Note: the PDK is modified. The flow below ran on IHP SG13G2 with a modified .lib file, in which the cells' delays, pin capacitances and power were randomly rescaled. The results are therefore not those of the original IHP SG13G2. The other PDK files (.lef, .gds, wire RC) are unchanged.

`config.mk`:
```
export PLATFORM = ihp-sg13g2
export DESIGN_NAME = axi_req_arbiter
export DESIGN_NICKNAME = d
export VERILOG_FILES = /design/src/rtl/axi_arb_pkg.sv /design/src/rtl/rr_arbiter.sv /design/src/rtl/axi_req_arbiter.sv
export SDC_FILE = /design/constraint.sdc
export NUM_CORES = 1
export LEC_CHECK = 0
export BUFFER_PORTS_ARGS = -buffer_cell sg13g2_buf_2
export CORE_ASPECT_RATIO = 1.25
export CORE_MARGIN = 20
export CORE_UTILIZATION = 47
export DETAILED_ROUTE_END_ITERATION = 8
export LIB_FILES = /design/modified/sg13g2_stdcell_typ_1p20V_25C.lib
export MAX_ROUTING_LAYER = Metal4
export PLACE_DENSITY = 0.94
export RECOVER_POWER = 25
export SLEW_MARGIN = 20
export SYNTH_ARGS = -nofsm -noshare
export SYNTH_HDL_FRONTEND = slang
export SYNTH_SLANG_ARGS = --single-unit
```
`constraint.sdc`:
```
create_clock -name clk -period 4.1 [get_ports clk]
set_input_delay 1.23 -clock clk [delete_from_list [all_inputs] [get_ports clk]]
set_output_delay 1.23 -clock clk [all_outputs]
set_load 0.005 [all_outputs]
```
`src/rtl/axi_arb_pkg.sv`:
```
// Shared types and response codes for the AXI4-Lite request arbiter.
// Also holds the slave-response to reported-code mapping.
package axi_arb_pkg;

  typedef enum logic [1:0] {IDLE, ISSUE, WAIT, RESP} state_t;

  localparam logic [1:0] RESP_OKAY    = 2'b00;
  localparam logic [1:0] RESP_SLVERR  = 2'b10;
  localparam logic [1:0] RESP_TIMEOUT = 2'b11;

  // Any non-OKAY slave response is reported to the requester as SLVERR.
  function automatic logic [1:0] map_resp(input logic [1:0] i_resp);
    return (i_resp == RESP_OKAY) ? RESP_OKAY : RESP_SLVERR;
  endfunction

endpackage

```
`src/rtl/rr_arbiter.sv`:
```
// Combinational round-robin pick: one-hot grant of the first set request
// found searching upward from i_ptr+1 with wrap-around.
module rr_arbiter #(
  parameter int unsigned N    = 4,
  parameter int unsigned PtrW = 2
) (
  input  logic [N-1:0]    i_req,
  input  logic [PtrW-1:0] i_ptr,
  output logic [N-1:0]    o_gnt
);

  logic [PtrW-1:0] w_idx;
  logic            w_found;

  always_comb begin
    o_gnt   = '0;
    w_found = 1'b0;
    w_idx   = i_ptr;
    for (int unsigned k = 0; k < N; k++) begin
      w_idx = (w_idx == PtrW'(N - 1)) ? '0 : w_idx + 1'b1;
      if (!w_found && i_req[w_idx]) begin
        o_gnt[w_idx] = 1'b1;
        w_found      = 1'b1;
      end
    end
  end

endmodule

```
`src/rtl/axi_req_arbiter.sv`:
```
// Shares one AXI4-Lite master command port among NREQ requesters, one
// transaction at a time, completing on the monitored B/R handshakes.
module axi_req_arbiter
  import axi_arb_pkg::*;
#(
  parameter int unsigned NREQ    = 4,
  parameter int unsigned ADDR_W  = 32,
  parameter int unsigned DATA_W  = 32,
  parameter int unsigned TIMEOUT = 256
) (
  input  logic                     clk,
  input  logic                     rst,
  input  logic [NREQ-1:0]          req_valid,
  output logic [NREQ-1:0]          req_ready,
  input  logic [NREQ-1:0]          req_we,
  input  logic [NREQ*ADDR_W-1:0]   req_addr,
  input  logic [NREQ*DATA_W-1:0]   req_wdata,
  output logic [NREQ-1:0]          resp_valid,
  output logic [DATA_W-1:0]        resp_rdata,
  output logic [1:0]               resp_code,
  output logic                     wr_en,
  output logic [ADDR_W-1:0]        wr_addr,
  output logic [DATA_W-1:0]        wr_data,
  output logic                     rd_en,
  output logic [ADDR_W-1:0]        rd_addr,
  input  logic [DATA_W-1:0]        rd_data,
  input  logic                     bvalid,
  input  logic                     bready,
  input  logic [1:0]               bresp,
  input  logic                     rvalid,
  input  logic                     rready,
  input  logic [1:0]               rresp,
  output logic                     busy,
  output logic                     timeout_flag
);

  localparam int unsigned PtrW = $clog2(NREQ);
  localparam int unsigned TmrW = $clog2(TIMEOUT);

  state_t              r_state;
  logic [PtrW-1:0]     r_rr_ptr;
  logic [PtrW-1:0]     r_idx;
  logic                r_we;
  logic [ADDR_W-1:0]   r_addr;
  logic [DATA_W-1:0]   r_wdata;
  logic [TmrW-1:0]     r_timer;
  logic                r_wr_en;
  logic                r_rd_en;
  logic [NREQ-1:0]     r_resp_valid;
  logic [DATA_W-1:0]   r_resp_rdata;
  logic [1:0]          r_resp_code;
  logic                r_timeout_flag;

  logic [NREQ-1:0]     w_gnt;
  logic [PtrW-1:0]     w_win_idx;
  logic                w_done;
  logic                w_expire;

  rr_arbiter #(
    .N    (NREQ),
    .PtrW (PtrW)
  ) u_rr_arbiter (
    .i_req (req_valid),
    .i_ptr (r_rr_ptr),
    .o_gnt (w_gnt)
  );

  always_comb begin
    w_win_idx = '0;
    for (int unsigned i = 0; i < NREQ; i++) begin
      if (w_gnt[i]) w_win_idx = PtrW'(i);
    end
  end

  // Only the channel matching the captured op can complete the transaction.
  assign w_done   = r_we ? (bvalid & bready) : (rvalid & rready);
  assign w_expire = (r_timer == TmrW'(TIMEOUT - 1));

  always_ff @(posedge clk or posedge rst) begin
    if (rst) begin
      r_state        <= IDLE;
      r_rr_ptr       <= PtrW'(NREQ - 1);
      r_idx          <= '0;
      r_we           <= 1'b0;
      r_addr         <= '0;
      r_wdata        <= '0;
      r_timer        <= '0;
      r_wr_en        <= 1'b0;
      r_rd_en        <= 1'b0;
      r_resp_valid   <= '0;
      r_resp_rdata   <= '0;
      r_resp_code    <= RESP_OKAY;
      r_timeout_flag <= 1'b0;
    end else begin
      case (r_state)
        IDLE: begin
          if (|req_valid) begin
            r_idx   <= w_win_idx;
            r_we    <= req_we[w_win_idx];
            r_addr  <= req_addr[w_win_idx*ADDR_W +: ADDR_W];
            r_wdata <= req_wdata[w_win_idx*DATA_W +: DATA_W];
            r_wr_en <= req_we[w_win_idx];
            r_rd_en <= !req_we[w_win_idx];
            r_state <= ISSUE;
          end
        end
        ISSUE: begin
          r_wr_en <= 1'b0;
          r_rd_en <= 1'b0;
          r_timer <= '0;
          r_state <= WAIT;
        end
        WAIT: begin
          if (w_done) begin
            r_resp_valid <= NREQ'(1) << r_idx;
            r_resp_rdata <= r_we ? '0 : rd_data;
            r_resp_code  <= map_resp(r_we ? bresp : rresp);
            r_state      <= RESP;
          end else if (w_expire) begin
            r_resp_valid   <= NREQ'(1) << r_idx;
            r_resp_rdata   <= '0;
            r_resp_code    <= RESP_TIMEOUT;
            r_timeout_flag <= 1'b1;
            r_state        <= RESP;
          end else begin
            r_timer <= r_timer + 1'b1;
          end
        end
        RESP: begin
          r_resp_valid <= '0;
          r_resp_rdata <= '0;
          r_resp_code  <= RESP_OKAY;
          r_rr_ptr     <= r_idx;
          r_state      <= IDLE;
        end
        default: r_state <= IDLE;
      endcase
    end
  end

  // Grant is combinational but suppressed while reset is held.
  assign req_ready    = (r_state == IDLE && !rst) ? w_gnt : '0;
  assign resp_valid   = r_resp_valid;
  assign resp_rdata   = r_resp_rdata;
  assign resp_code    = r_resp_code;
  assign wr_en        = r_wr_en;
  assign rd_en        = r_rd_en;
  assign wr_addr      = r_addr;
  assign rd_addr      = r_addr;
  assign wr_data      = r_wdata;
  assign busy         = (r_state != IDLE);
  assign timeout_flag = r_timeout_flag;

endmodule
```
`ihp-sg13g2_excerpts/config.mk`:
```
# From ihp-sg13g2/config.mk (excerpt)
# The design's config.mk overrides what is set with ?=.
export DONT_USE_CELLS += \
sg13g2_lgcp_1 \
sg13g2_sighold \
sg13g2_slgcp_1 \
sg13g2_dfrbp_2
export IO_PLACER_V ?= Metal2
export IO_PLACER_H ?= Metal3
export CORE_MARGIN ?= 17.5
export PLACE_DENSITY ?= 0.65
export MIN_ROUTING_LAYER    ?= Metal2
export MAX_ROUTING_LAYER    ?= Metal5
```
`ihp-sg13g2_excerpts/tech.lef`:
```
# From ihp-sg13g2/lef/sg13g2_tech.lef (excerpt)
LAYER Metal2
  TYPE ROUTING ;
  DIRECTION VERTICAL ;
  PITCH 0.48 ;
  WIDTH 0.20 ;
END Metal2
LAYER Metal3
  TYPE ROUTING ;
  DIRECTION HORIZONTAL ;
  PITCH 0.42 ;
  WIDTH 0.20 ;
END Metal3
LAYER Metal4
  TYPE ROUTING ;
  DIRECTION VERTICAL ;
  PITCH 0.48 ;
  WIDTH 0.20 ;
END Metal4
LAYER Metal5
  TYPE ROUTING ;
  DIRECTION HORIZONTAL ;
  PITCH 0.42 ;
  WIDTH 0.20 ;
END Metal5
# From ihp-sg13g2/lef/sg13g2_stdcell.lef (excerpt)
SITE CoreSite
  CLASS CORE ;
  SIZE 0.48 BY 3.78 ;
END CoreSite
```
`ihp-sg13g2_excerpts/setRC.tcl`:
```
# From ihp-sg13g2/setRC.tcl (excerpt)
# kohm/um and pF/um, for estimates until the routed wires are extracted.
set_layer_rc -layer Metal2 -resistance 2.53519E-03 -capacitance 1.69121E-04
set_layer_rc -layer Metal3 -resistance 1.54329E-03 -capacitance 1.82832E-04
set_layer_rc -layer Metal4 -resistance 6.31424E-04 -capacitance 1.66454E-04
set_layer_rc -layer Metal5 -resistance 6.84051E-04 -capacitance 8.57431E-05
set_wire_rc -signal -resistance 2.07259E-03 -capacitance 1.73072E-04
set_wire_rc -clock -resistance 2.48603E-03 -capacitance 1.44812E-04
```
`ihp-sg13g2_excerpts/modified/cells.lib`:
```
/* Modified .lib (not the original IHP SG13G2 values) */
/* An excerpt, not the whole library; the values are the modified ones that the flow read. It holds,
   for a selection of cell families, the type with the most instances after synthesis of the first
   run. Some cells of the worst setup path after layout of the first run are included. Delay tables
   are given for some arcs of that path, cut to the rows and columns near its slews and loads. Of an
   arc's conditions, only those that set its delay on the path are kept. The other tables are
   samples, cut to their first index points. Everything else is left out. */
/* /design/modified/sg13g2_stdcell_typ_1p20V_25C.lib (modified) */
library (sg13g2_stdcell_typ_1p20V_25C) {
  delay_model : table_lookup;
  capacitive_load_unit (1,pf);
  leakage_power_unit : "1pW";
  time_unit : "1ns";
  voltage_unit : "1V";
  nom_voltage : 1.2;
  power_lut_template (POWER_7x7ds1) {
    variable_1 : input_transition_time;
    variable_2 : total_output_net_capacitance;
  }
  lu_table_template (TIMING_DELAY_7x7ds1) {
    variable_1 : input_net_transition;
    variable_2 : total_output_net_capacitance;
  }
  power_lut_template (passive_POWER_7x1ds1) {
    variable_1 : input_transition_time;
  }
  cell (sg13g2_a21oi_1) {
    area : 9.072;
    pin (Y) {
      direction : "output";
      function : "!((A1*A2)+B1)";
      max_capacitance : 0.3;
      timing () {
        related_pin : "B1";
        timing_sense : negative_unate;
        timing_type : combinational;
        when : "(A1 * !A2)";
        cell_fall (TIMING_DELAY_7x7ds1) {
          index_1 ("0.0966, 0.174, 0.3294");
          index_2 ("0.001, 0.0234, 0.039");
          values ( \
            "0.0748824, 0.204889, 0.269079", \
            "0.0945921, 0.263532, 0.338788", \
            "0.119958, 0.351485, 0.447875" \
          );
        }
      }
    }
    pin (A1) {
      direction : "input";
      capacitance : 0.00250155;
    }
    pin (A2) {
      direction : "input";
      capacitance : 0.00253108;
    }
    pin (B1) {
      direction : "input";
      capacitance : 0.00238898;
    }
  }
  cell (sg13g2_a22oi_1) {
    area : 10.8486;
    cell_leakage_power : 131.922;
    pin (Y) {
      direction : "output";
      function : "!((A1*A2)+(B1*B2))";
      max_capacitance : 0.3;
      internal_power () {
        related_pin : "B2";
        rise_power (POWER_7x7ds1) {
          index_1 ("0.0186, 0.0966, 0.174");
          index_2 ("0.001, 0.0234");
          values ( \
            "0.0018592, 0.00203476", \
            "0.00166894, 0.0018723", \
            "0.00170659, 0.00185836" \
          );
        }
      }
    }
    pin (A1) {
      direction : "input";
      capacitance : 0.002576;
    }
    pin (A2) {
      direction : "input";
      capacitance : 0.00256942;
    }
    pin (B1) {
      direction : "input";
      capacitance : 0.00252143;
    }
    pin (B2) {
      direction : "input";
      capacitance : 0.00250277;
    }
  }
  cell (sg13g2_and2_1) {
    area : 9.072;
    cell_leakage_power : 125.225;
    pin (X) {
      direction : "output";
      function : "(A*B)";
      max_capacitance : 0.3;
      timing () {
        related_pin : "A";
        timing_sense : positive_unate;
        timing_type : combinational;
        cell_rise (TIMING_DELAY_7x7ds1) {
          index_1 ("0.0186, 0.0966");
          index_2 ("0.001, 0.0234, 0.039");
          values ( \
            "0.0841978, 0.171554, 0.227057", \
            "0.125079, 0.213671, 0.269077" \
          );
        }
      }
    }
    pin (A) {
      direction : "input";
      capacitance : 0.00188149;
    }
    pin (B) {
      direction : "input";
      capacitance : 0.00187673;
    }
  }
  cell (sg13g2_buf_1) {
    area : 7.2576;
    cell_leakage_power : 61.7775;
    pin (X) {
      direction : "output";
      function : "A";
      max_capacitance : 0.3;
    }
    pin (A) {
      direction : "input";
      capacitance : 0.00169754;
    }
  }
  cell (sg13g2_buf_2) {
    area : 9.072;
    pin (X) {
      direction : "output";
      function : "A";
      max_capacitance : 0.6;
      timing () {
        related_pin : "A";
        timing_sense : positive_unate;
        timing_type : combinational;
        cell_rise (TIMING_DELAY_7x7ds1) {
          index_1 ("0.3294, 0.6408, 1.263");
          index_2 ("0.001, 0.0468, 0.078");
          values ( \
            "0.232244, 0.34917, 0.414638", \
            "0.305424, 0.437378, 0.502159", \
            "0.404457, 0.560062, 0.626108" \
          );
        }
        cell_fall (TIMING_DELAY_7x7ds1) {
          index_1 ("0.0186, 0.0966");
          index_2 ("0.001, 0.0468, 0.078");
          values ( \
            "0.0927925, 0.186303, 0.239713", \
            "0.14794, 0.243426, 0.296965" \
          );
        }
      }
    }
    pin (A) {
      direction : "input";
      capacitance : 0.00196444;
    }
  }
  cell (sg13g2_dfrbpq_1) {
    area : 48.9888;
    cell_leakage_power : 275.679;
    pin (Q) {
      direction : "output";
      function : "IQ";
      max_capacitance : 0.3;
      timing () {
        related_pin : "CLK";
        timing_sense : non_unate;
        timing_type : rising_edge;
        cell_rise (TIMING_DELAY_7x7ds1) {
          index_1 ("0.0186, 0.0966, 0.174");
          index_2 ("0.001, 0.0234, 0.039");
          values ( \
            "0.243847, 0.345627, 0.4132", \
            "0.302457, 0.405135, 0.472889", \
            "0.342501, 0.44499, 0.512727" \
          );
        }
      }
    }
    pin (CLK) {
      direction : "input";
      capacitance : 0.0025758;
      internal_power () {
        rise_power (passive_POWER_7x1ds1) {
          index_1 ("0.0186, 0.0966");
          values ( \
            "0.00751182, 0.00724914" \
          );
        }
      }
    }
    pin (D) {
      direction : "input";
      capacitance : 0.00132025;
    }
    pin (RESET_B) {
      direction : "input";
      capacitance : 0.00473059;
    }
    ff (IQ,IQN) {
      clear : "RESET_B'";
      clocked_on : "CLK";
      next_state : "D";
    }
  }
  cell (sg13g2_inv_1) {
    area : 5.4432;
    cell_leakage_power : 30.2415;
    pin (Y) {
      direction : "output";
      function : "!(A)";
      max_capacitance : 0.3;
      timing () {
        related_pin : "A";
        timing_sense : negative_unate;
        timing_type : combinational;
        cell_rise (TIMING_DELAY_7x7ds1) {
          index_1 ("0.0186, 0.0966");
          index_2 ("0.001, 0.0234");
          values ( \
            "0.0207703, 0.0857459", \
            "0.0402317, 0.128653" \
          );
        }
      }
    }
    pin (A) {
      direction : "input";
      capacitance : 0.00249468;
    }
  }
  cell (sg13g2_mux2_1) {
    area : 18.144;
    cell_leakage_power : 147.803;
    pin (X) {
      direction : "output";
      function : "(!S*A0)+(S*A1)";
      max_capacitance : 0.3;
      timing () {
        related_pin : "A0";
        timing_sense : positive_unate;
        timing_type : combinational;
        cell_rise (TIMING_DELAY_7x7ds1) {
          index_1 ("0.0186, 0.0966, 0.174");
          index_2 ("0.001, 0.0234");
          values ( \
            "0.130641, 0.247419", \
            "0.189366, 0.306694", \
            "0.229328, 0.348133" \
          );
        }
      }
    }
    pin (A0) {
      direction : "input";
      capacitance : 0.00269713;
    }
    pin (A1) {
      direction : "input";
      capacitance : 0.00279807;
    }
    pin (S) {
      direction : "input";
      capacitance : 0.0048988;
    }
  }
  cell (sg13g2_nand4_1) {
    area : 10.8864;
    cell_leakage_power : 72.3417;
    pin (Y) {
      direction : "output";
      function : "!(A*B*C*D)";
      max_capacitance : 0.3;
      timing () {
        related_pin : "A";
        timing_sense : negative_unate;
        timing_type : combinational;
        cell_rise (TIMING_DELAY_7x7ds1) {
          index_1 ("0.0186, 0.0966, 0.174");
          index_2 ("0.001, 0.0234, 0.039");
          values ( \
            "0.0324327, 0.107995, 0.159447", \
            "0.0625051, 0.159458, 0.212463", \
            "0.0774352, 0.200496, 0.259413" \
          );
        }
      }
      internal_power () {
        related_pin : "D";
        rise_power (POWER_7x7ds1) {
          index_1 ("0.0186, 0.0966");
          index_2 ("0.001, 0.0234, 0.039");
          values ( \
            "0.00295359, 0.00290614, 0.00290276", \
            "0.00269771, 0.00280086, 0.00273633" \
          );
        }
      }
    }
    pin (A) {
      direction : "input";
      capacitance : 0.00209585;
    }
    pin (B) {
      direction : "input";
      capacitance : 0.00219755;
    }
    pin (C) {
      direction : "input";
      capacitance : 0.00221122;
    }
    pin (D) {
      direction : "input";
      capacitance : 0.00218952;
    }
  }
  cell (sg13g2_nor2_1) {
    area : 7.2576;
    cell_leakage_power : 58.8757;
    pin (Y) {
      direction : "output";
      function : "!(A+B)";
      max_capacitance : 0.3;
      timing () {
        related_pin : "B";
        timing_sense : negative_unate;
        timing_type : combinational;
        cell_rise (TIMING_DELAY_7x7ds1) {
          index_1 ("0.0186, 0.0966, 0.174");
          index_2 ("0.001, 0.0234, 0.039");
          values ( \
            "0.0577732, 0.273651, 0.420503", \
            "0.0950588, 0.331196, 0.478211", \
            "0.115199, 0.385412, 0.534524" \
          );
        }
      }
    }
    pin (A) {
      direction : "input";
      capacitance : 0.00209807;
    }
    pin (B) {
      direction : "input";
      capacitance : 0.00201415;
    }
  }
  cell (sg13g2_nor4_1) {
    area : 10.8864;
    pin (Y) {
      direction : "output";
      function : "!(A+B+C+D)";
      max_capacitance : 0.3;
      timing () {
        related_pin : "D";
        timing_sense : negative_unate;
        timing_type : combinational;
        cell_rise (TIMING_DELAY_7x7ds1) {
          index_1 ("0.0966, 0.174, 0.3294");
          index_2 ("0.001, 0.0234");
          values ( \
            "0.156057, 0.596841", \
            "0.187021, 0.641017", \
            "0.231833, 0.735022" \
          );
        }
      }
    }
    pin (A) {
      direction : "input";
      capacitance : 0.00206086;
    }
    pin (B) {
      direction : "input";
      capacitance : 0.00207207;
    }
    pin (C) {
      direction : "input";
      capacitance : 0.00205091;
    }
    pin (D) {
      direction : "input";
      capacitance : 0.00195449;
    }
  }
  cell (sg13g2_o21ai_1) {
    area : 9.072;
    cell_leakage_power : 77.2504;
    pin (Y) {
      direction : "output";
      function : "!((A1+A2)*B1)";
      max_capacitance : 0.3;
      timing () {
        related_pin : "A1";
        timing_sense : negative_unate;
        timing_type : combinational;
        cell_rise (TIMING_DELAY_7x7ds1) {
          index_1 ("0.0186, 0.0966, 0.174");
          index_2 ("0.001, 0.0234, 0.039");
          values ( \
            "0.125662, 0.420419, 0.62225", \
            "0.179255, 0.48134, 0.683703", \
            "0.214102, 0.533478, 0.736582" \
          );
        }
      }
    }
    pin (A1) {
      direction : "input";
      capacitance : 0.00357384;
    }
    pin (A2) {
      direction : "input";
      capacitance : 0.00354104;
    }
    pin (B1) {
      direction : "input";
      capacitance : 0.00340221;
    }
  }
  cell (sg13g2_or2_1) {
    area : 9.072;
    cell_leakage_power : 88.4691;
    pin (X) {
      direction : "output";
      function : "(A+B)";
      max_capacitance : 0.3;
      timing () {
        related_pin : "A";
        timing_sense : positive_unate;
        timing_type : combinational;
        cell_rise (TIMING_DELAY_7x7ds1) {
          index_1 ("0.0186, 0.0966");
          index_2 ("0.001, 0.0234");
          values ( \
            "0.0845501, 0.183511", \
            "0.140296, 0.240042" \
          );
        }
      }
    }
    pin (A) {
      direction : "input";
      capacitance : 0.00259219;
    }
    pin (B) {
      direction : "input";
      capacitance : 0.00241198;
    }
  }
}
```
Results with the modified .lib:
# Use of the excerpt's cells after synthesis of the first run
[synth_cell_usage]
columns = ["cell_type", "n", "area_um2"]
rows = [
  ["nand4_1", 194, 2112.0],
  ["dfrbpq_1", 120, 5878.7],
  ["a22oi_1", 103, 1117.4],
  ["buf_1", 61, 442.7],
  ["inv_1", 44, 239.5],
  ["buf_2", 35, 317.5],
  ["o21ai_1", 20, 181.4],
  ["a21oi_1", 14, 127.0],
  ["nor2_1", 13, 94.3],
  ["mux2_1", 4, 72.6],
  ["and2_1", 3, 27.2],
  ["or2_1", 3, 27.2],
  ["nor4_1", 2, 21.8],
  ["types not in the excerpt (13)", 225, 2144.6],
  ["total", 841, 12804.0],
]

# Worst setup path after layout of the first run, arc by arc
# With extracted wires. A load is pins plus wire; the timer also models wire resistance, so a delay can differ from the table's value at that load.
[layout_launch]
path_kind = "input to output"
input_arrival_ns = 1.2300
[layout_arcs]
columns = ["cell_type", "arc", "edges", "input_wire_delay_ns", "in_slew_ns", "load_pF", "arc_delay_ns"]
rows = [
  ["buf_2", "A->X", "fall->fall", 0.0001, 0.0002, 0.0254, 0.1291],
  ["nor2_1", "B->Y", "fall->rise", 0.0004, 0.0762, 0.0096, 0.1738],
  ["a21oi_1", "B1->Y", "rise->fall", 0.0000, 0.1704, 0.0036, 0.1130],
  ["nor2_1", "B->Y", "fall->rise", 0.0000, 0.1214, 0.0035, 0.1288],
  ["a21oi_1", "B1->Y", "rise->fall", 0.0000, 0.1058, 0.0030, 0.0894],
  ["nor4_1", "D->Y", "fall->rise", 0.0000, 0.1035, 0.0090, 0.3158],
  ["buf_2", "A->X", "rise->rise", 0.0001, 0.3462, 0.0093, 0.2575],
]
[layout_capture]
t_arrival_ns = 2.4383
required_ns = 2.8700
path_slack_ns = 0.4317

Results with the modified .lib:
==> results of run 1 <==
-- final timing paths --
| kind | slack (ns) | end | depth (start not counted) |
|---|---|---|---|
| worst max-delay path | 0.43 | req_ready[3] | 7 |
| worst min-delay path | 0.45 | r_timer[7] | 2 |
| worst max register to register | 1.13 | rd_addr[2] | 11 |
| worst min register to register | 0.45 | r_timer[7] | 2 |
| max in group asynchronous | 1.93 | wr_data[13] | 4 |
| min in group asynchronous | 1.25 | r_rr_ptr[0] | 2 |
-- logic make-up after synthesis --
family,Yosys count
and+or+nand+nor,406
buffers and inverters,171
muxes,4
AOI/OAI and AO/OA,140
DFF,120
-- Yosys cell counts, types with 4 or more instances --
library cell  number  area share [%]
buf_4             23             2.6
buf_8              8             1.5
buf_1             61             3.5
nand3_1           11            0.78
nand2b_1          70             5.0
a22oi_1          103             8.7
nor3_1             5            0.35
inv_1             44             1.9
a21oi_1           14            0.99
nand4_1          194              16
buf_2             35             2.5
mux2_1             4            0.57
dfrbpq_1         120              46
nor2_1            13            0.74
o21ai_1           20             1.4
nand2_1           96             5.4
-- registers in the layout (all words and copies together) (netlist names) --
name	count
wr_en	1
rd_en	1
timeout_flag	1
resp_rdata	32
r_we	1
resp_code	2
r_idx	2
rd_addr	32
r_state	2
resp_valid	4
wr_data	32
r_rr_ptr	2
r_timer	8
-- per-layer routing --
layer,share of wire (%),vias to the layer above
Metal4,7.6,0
Metal2,49,4236
Metal1,-,4233
Metal3,44,535
Metal5,0,-
-- layout make-up --
type	count	area [um^2]	area share, %
clock buffers	57	1620	8.84
multi-input cells	550	5400	29.4
repair buffers	603	5200	28.3
flip-flops and latches	120	5880	32.1
inverters	44	240	1.31
-- worst max-delay path, delay by kind of cell --
| kind | cells | cell delay [ns] |
|---|---|---|
| buffers and inverters | 2 | 0.39 |
| AND/OR/NAND/NOR | 3 | 0.62 |
| AO/OA/AOI/OAI | 2 | 0.20 |
-- cells in the final DEF (no fill, tap or decap), types with 3 or more instances in the layout --
cell	count
nand2b_1	70
buf_8	33
nand2_1	96
nor3_1	6
buf_2	452
a21oi_1	14
a22oi_1	103
buf_1	151
and2_1	3
nor2_1	14
o21ai_1	20
buf_4	8
nand4_1	194
mux2_1	4
or2_1	3
buf_16	16
inv_1	44
nand3_1	11
dfrbpq_1	120
-- metrics by stage --
stage | power [uW] | area (um^2) | utilization (%) | hold slack (ns) | setup WS [ns]
2_1_floorplan | 2960 | 12800 | - | 0.392 | 0.423
3_3_place_gp | 3790 | 16700 | 62.5 | 0.402 | 0.436
3_5_place_dp | 3880 | 16700 | 62.5 | 0.420 | 0.360
4_1_cts | 5650 | 18300 | 68.6 | 0.440 | 0.438
5_1_grt | 5990 | 18300 | 68.6 | 0.461 | 0.257
6_report | 5680 | 18300 | 68.6 | 0.446 | 0.432
-- power breakdown --
group	switching [uW]	total, uW	internal [uW]
Clock	401	1750	1350
Combinational	1150	2140	991
Sequential	209	1790	1580
==> out/results.tsv, run 1 <==
metric	value	unit
status	finished, violations left	
failing checks	fanout limit	
FILL cells	1208	
sequential area share after synthesis	45.9	%
post-synthesis mux area share	0.567	%
Worst path slowest cell	nor4_1	
Layout Nets	1674	
Sum Neg Setup Slack	0	ns
Crit path arrival time	2.44	ns
vias in the first global route	8796	
fmax	273	MHz
CP max FO	7	
largest family of logic cells by synthesized area	simple AND/OR/NAND/NOR gates	
clk buf depth	3	
Worst EP required	2.87	ns
IO Port Bufs	447	
Final ANT Viol Nets	0	
Final HPWL DP	37.5	mm
critical setup path kind	in2out	
Cell Chain, Critical Path	buf_2, nor2_1, a21oi_1, nor2_1, a21oi_1, nor4_1, buf_2	
max-slew violation count	0	
maxcap violations	0	
Metal4 usage	0.857	%
Post-Route WL	45.1	mm
largest net degree at the start of global routing	17	
initial core utilization	47.9	%
# DRC	0	
routing usage on Metal2	35.3	%
Area Overhead vs Synth	43.1	%
GRT Residual Overflow	0	
CTS tree	built	
ANT cells	0	
Yosys reg bits	120	
share of cells above drive strength 1	37.2	%
worst slew pin tran	0.571	ns
htree depth	5	
final hold vios	0	
max-fanout violation count	1	
xor/xnor share of the synthesized area	0	%
Setup Skew	0.00766	ns
CTS buffer count	49	
Die Width	188	um
Tcrit/Tclk final	89.5	%
non-filler cells, final	1374	
Cell Count Post-Placement	1317	
postcts setup bufs	0	
P per Cell Area	310	mW/mm^2
CP Launch Type	primary input	
Max stage delay on crit path	0.32	ns
number of library cell types mapped by synthesis	26	
GRT Total Usage	19.2	%
VDD IR max	4.13	mV
CP endpoint kind	primary output	
first-pass GRT wire length	66.2	mm
vias	9004	
clock slew at reported path FFs	0.04	ns
Vias/cell	6.55	
Die Area	0.0421	mm^2
cts hold-fix bufs	0	
DRT Pass-1 Iters	5	
R2R Path Start	r_rr_ptr[1]	
syn avg cell area	15.2	um^2
Synth Cell Area	0.0128	mm^2
GRT Metal3 Usage	20.9	%
tap cell count	0	
DR WL Metal3	19.7	mm
Ys Warns	1	
fraction of the mapped netlist area in compound gates	11.4	%
Lkg Pwr	0.408	uW
Main synth FF type	dfrbpq_1	
post_cts resized	0	
hold path start	r_timer[7]	
Metal2 wire length	21.9	mm
routability cong.	0.841	
Metal4 WL post-DR	3.43	mm
Critical path origin	req_valid[1]	
Die H	225	um
RSZ-0062 raised after global routing	no	
count of final setup violators	0	
Root Driver	buf_8	
syn nets	1147	
DRT iter0 DRCs	766	
Core Footprint	0.0267	mm^2
Max-slew headroom	77.2	%
wire length per cell	32.8	um
Simple-Gate Fraction of Synth Area	30.2	%
gr busiest metal	Metal2	
Worst Hold Class	reg2reg	
post-synthesis cell count	841	
Tmin final	3.67	ns
Clock Latency Late Sink	0.52	ns
clock tree sinks	120	
top-level I/O count	448	
# rows	48	
antenna violations before repair	0	
Power figures use the tool's default switching activity.
==> run 2, diff against run 1 <==
--- a/config.mk
+++ b/config.mk
@@ -5,10 +5,11 @@
 export SDC_FILE = /design/constraint.sdc
 export NUM_CORES = 1
 export LEC_CHECK = 0
+export ABC_AREA = 1
 export BUFFER_PORTS_ARGS = -buffer_cell sg13g2_buf_2
 export CORE_ASPECT_RATIO = 1.25
 export CORE_MARGIN = 20
-export CORE_UTILIZATION = 47
+export CORE_UTILIZATION = 49
 export DETAILED_ROUTE_END_ITERATION = 8
 export LIB_FILES = /design/modified/sg13g2_stdcell_typ_1p20V_25C.lib
 export MAX_ROUTING_LAYER = Metal4
Results with the modified .lib:
==> out/results.tsv, run 2 <==
metric	value	unit
Yosys reg bits	120	
non-filler cells, final	1619	
largest net degree at the start of global routing	17	
fmax	276	MHz
Worst path slowest cell	dfrbpq_1	
vias in the first global route	9102	
Main synth FF type	dfrbpq_1	
CP Launch Type	register	
Psw	2360	uW
Cell Chain, Critical Path	buf_1, buf_1, inv_4, nand2_1, nand2_1, nand2_1, nand3_1, nor2_2, nand2_2, nand3_1, nand2_1, inv_1, buf_2	
Worst Hold Class	reg2reg	
DRT iter0 DRCs	710	
clk buf depth	3	
R2R cell count	18	
CP max FO	6	
Ys Warns	1	
Post-Route WL	46.9	mm
P_int	4220	uW
postcts setup bufs	0	
htree depth	5	
most frequent cell after synthesis	nand2_1	
clock slew at reported path FFs	0.04	ns
Final ANT Viol Nets	0	
Synth Cell Area	0.0145	mm^2
ranking of synthesized cells by area	dfrbpq_1 (41%), nand2_1 (20%), nand3_1 (9.8%), nand2b_1 (8.6%), buf_16 (3.8%)	
tap cell count	0	
clock tree sinks	120	
Worst Hold Depth	1	
GRT Total Usage	18.7	%
CP endpoint kind	primary output	
Root Driver	buf_8	
Tmin final	3.62	ns
Top Family by Delay on Critical Path	simple AND/OR/NAND/NOR gates	
post-synth top area share	40.6	%
cts hold-fix bufs	0	
syn nets	1399	
most frequent cells after synthesis	nand2_1 (397), nand3_1 (157), nand2b_1 (138), dfrbpq_1 (120), inv_1 (70)	
IO Port Bufs	447	
Comb pwr share	46.8	%
ANT cells	0	
highest-count cells in the layout ignoring fill and taps	buf_2 (448), nand2_1 (400), nand3_1 (157), nand2b_1 (138), dfrbpq_1 (120)	
top-level I/O count	448	
first-pass GRT wire length	68.5	mm
initial core utilization	50.0	%
max-slew violation count	0	
gr busiest metal	Metal2	
post-synthesis cell count	1093	
syn avg cell area	13.2	um^2
Final HPWL DP	36.9	mm
area leader, netlist	dfrbpq_1	
CTS tree	built	
critical setup path kind	reg2out	
Sum Neg Setup Slack	0	ns
R2R Path Start	r_rr_ptr[0]	
Buffers & Inverters on Critical Path	5	
max-fanout violation count	1	
Die Width	194	um
Vias/cell	5.73	
Crit path arrival time	2.39	ns
antenna violations before repair	0	
hold path start	timeout_flag	
worst slew pin tran	0.363	ns
switching part of the total	35.9	%
Layout Nets	1919	
reg-to-reg slack, setup	0.88	ns
Setup Skew	0.0150	ns
Lkg Pwr	0.449	uW
most common cell after layout, fill and taps aside	buf_2	
routability cong.	0.848	
VDD IR max	5.51	mV
post_cts resized	0	
sequential area share after synthesis	40.6	%
Die Area	0.0450	mm^2
Metal4 usage	0.971	%
final hold vios	0	
Tcrit/Tclk final	88.4	%
P per Cell Area	338	mW/mm^2
count of final setup violators	0	
maxcap violations	0	
DRT Pass-1 Iters	5	
# DRC	0	
Max stage delay on crit path	0.37	ns
RSZ-0062 raised after global routing	no	
Core Footprint	0.0289	mm^2
Critical path origin	r_rr_ptr[0]	
CTS buffer count	49	
GRT Metal3 Usage	20.2	%
wire length per cell	29.0	um
Top cell by count, worst path	nand2_1	
Clock Latency Late Sink	0.54	ns
final hold slack	0.424	ns
status	finished, violations left	
failing checks	fanout limit	
Die H	232	um
routing usage on Metal2	34.6	%
# rows	50	
Worst EP required	2.87	ns
part of the power in registers	26.3	%
vias	9279	
Cell Count Post-Placement	1562	
Area Overhead vs Synth	34.7	%
share of cells above drive strength 1	34.4	%
GRT Residual Overflow	0	
worst r2r dst	r_we	
Max-slew headroom	85.5	%
WHS Endpoint	timeout_flag	
clock share of power	26.9	%
number of library cell types mapped by synthesis	23	
## run 2: cell type report
| type | instances | area [um^2] |
|---|---|---|
| repair buffers | 563 | 4900 |
| fillers | 1393 | 9450 |
| inverters | 78 | 450 |
| multi-input cells | 801 | 6650 |
| flip-flops and latches | 120 | 5880 |
| clock buffers | 57 | 1620 |
## run 2: worst max-delay path by stage
stage | endpoint | slack (ns) | depth (start not counted)
detailed placement | rd_addr[21] | 0.58 | 17
finish | req_ready[3] | 0.48 | 13
CTS | req_ready[3] | 0.50 | 13
global route | req_ready[3] | 0.24 | 15
floorplan | req_ready[3] | 0.39 | 5
global placement | req_ready[3] | 0.67 | 13
## run 2: worst reg2reg max path: stages (launching register included)
cell,delay [ns]
dfrbpq_1,0.37
buf_1,0.26
buf_1,0.24
inv_4,0.06
nand2_1,0.06
nand2_1,0.09
nand2_1,0.06
nand3_1,0.14
nor2_2,0.18
nand2_2,0.07
nand3_1,0.10
inv_2,0.06
nand2_2,0.09
buf_1,0.35
buf_1,0.35
nand2_1,0.13
nand2_1,0.12
nand3_1,0.22
nand2_1,0.09
## run 2: layer usage
metal / vias to the layer above / wire length [um]
Metal5: - / 0
Metal4: 0 / 3450
Metal3: 515 / 19900
Metal2: 4243 / 23500
Metal1: 4521 / -
## run 2: per-stage QoR
stage / worst slack [ns] / total power [uW] / utilization (%) / instance area (um^2)
finish: 0.477 / 6580 / 67.4 / 19500
CTS: 0.502 / 6550 / 67.5 / 19500
global placement: 0.673 / 4600 / 61.9 / 17900
floorplan: 0.387 / 4200 / - / 14500
detailed placement: 0.580 / 4720 / 61.9 / 17900
global route: 0.243 / 7050 / 67.4 / 19500
## run 2: cells by family after synthesis
family | count (synthesis) | share of synthesized area [%]
flip-flops | 120 | 40.6
AND/OR/NAND/NOR | 746 | 42.4
AO/OA/AOI/OAI | 52 | 3.32
XOR/XNOR | 3 | 0.301
buffers and inverters | 172 | 13.4
## run 2: power groups by stage
stage	clock network [uW]	logic, uW	registers (uW)
finish	1770	3080	1730
global route	1840	3440	1770
CTS	1770	3050	1730
detailed placement	0	2990	1730
global placement	0	2880	1720
floorplan	0	2510	1690
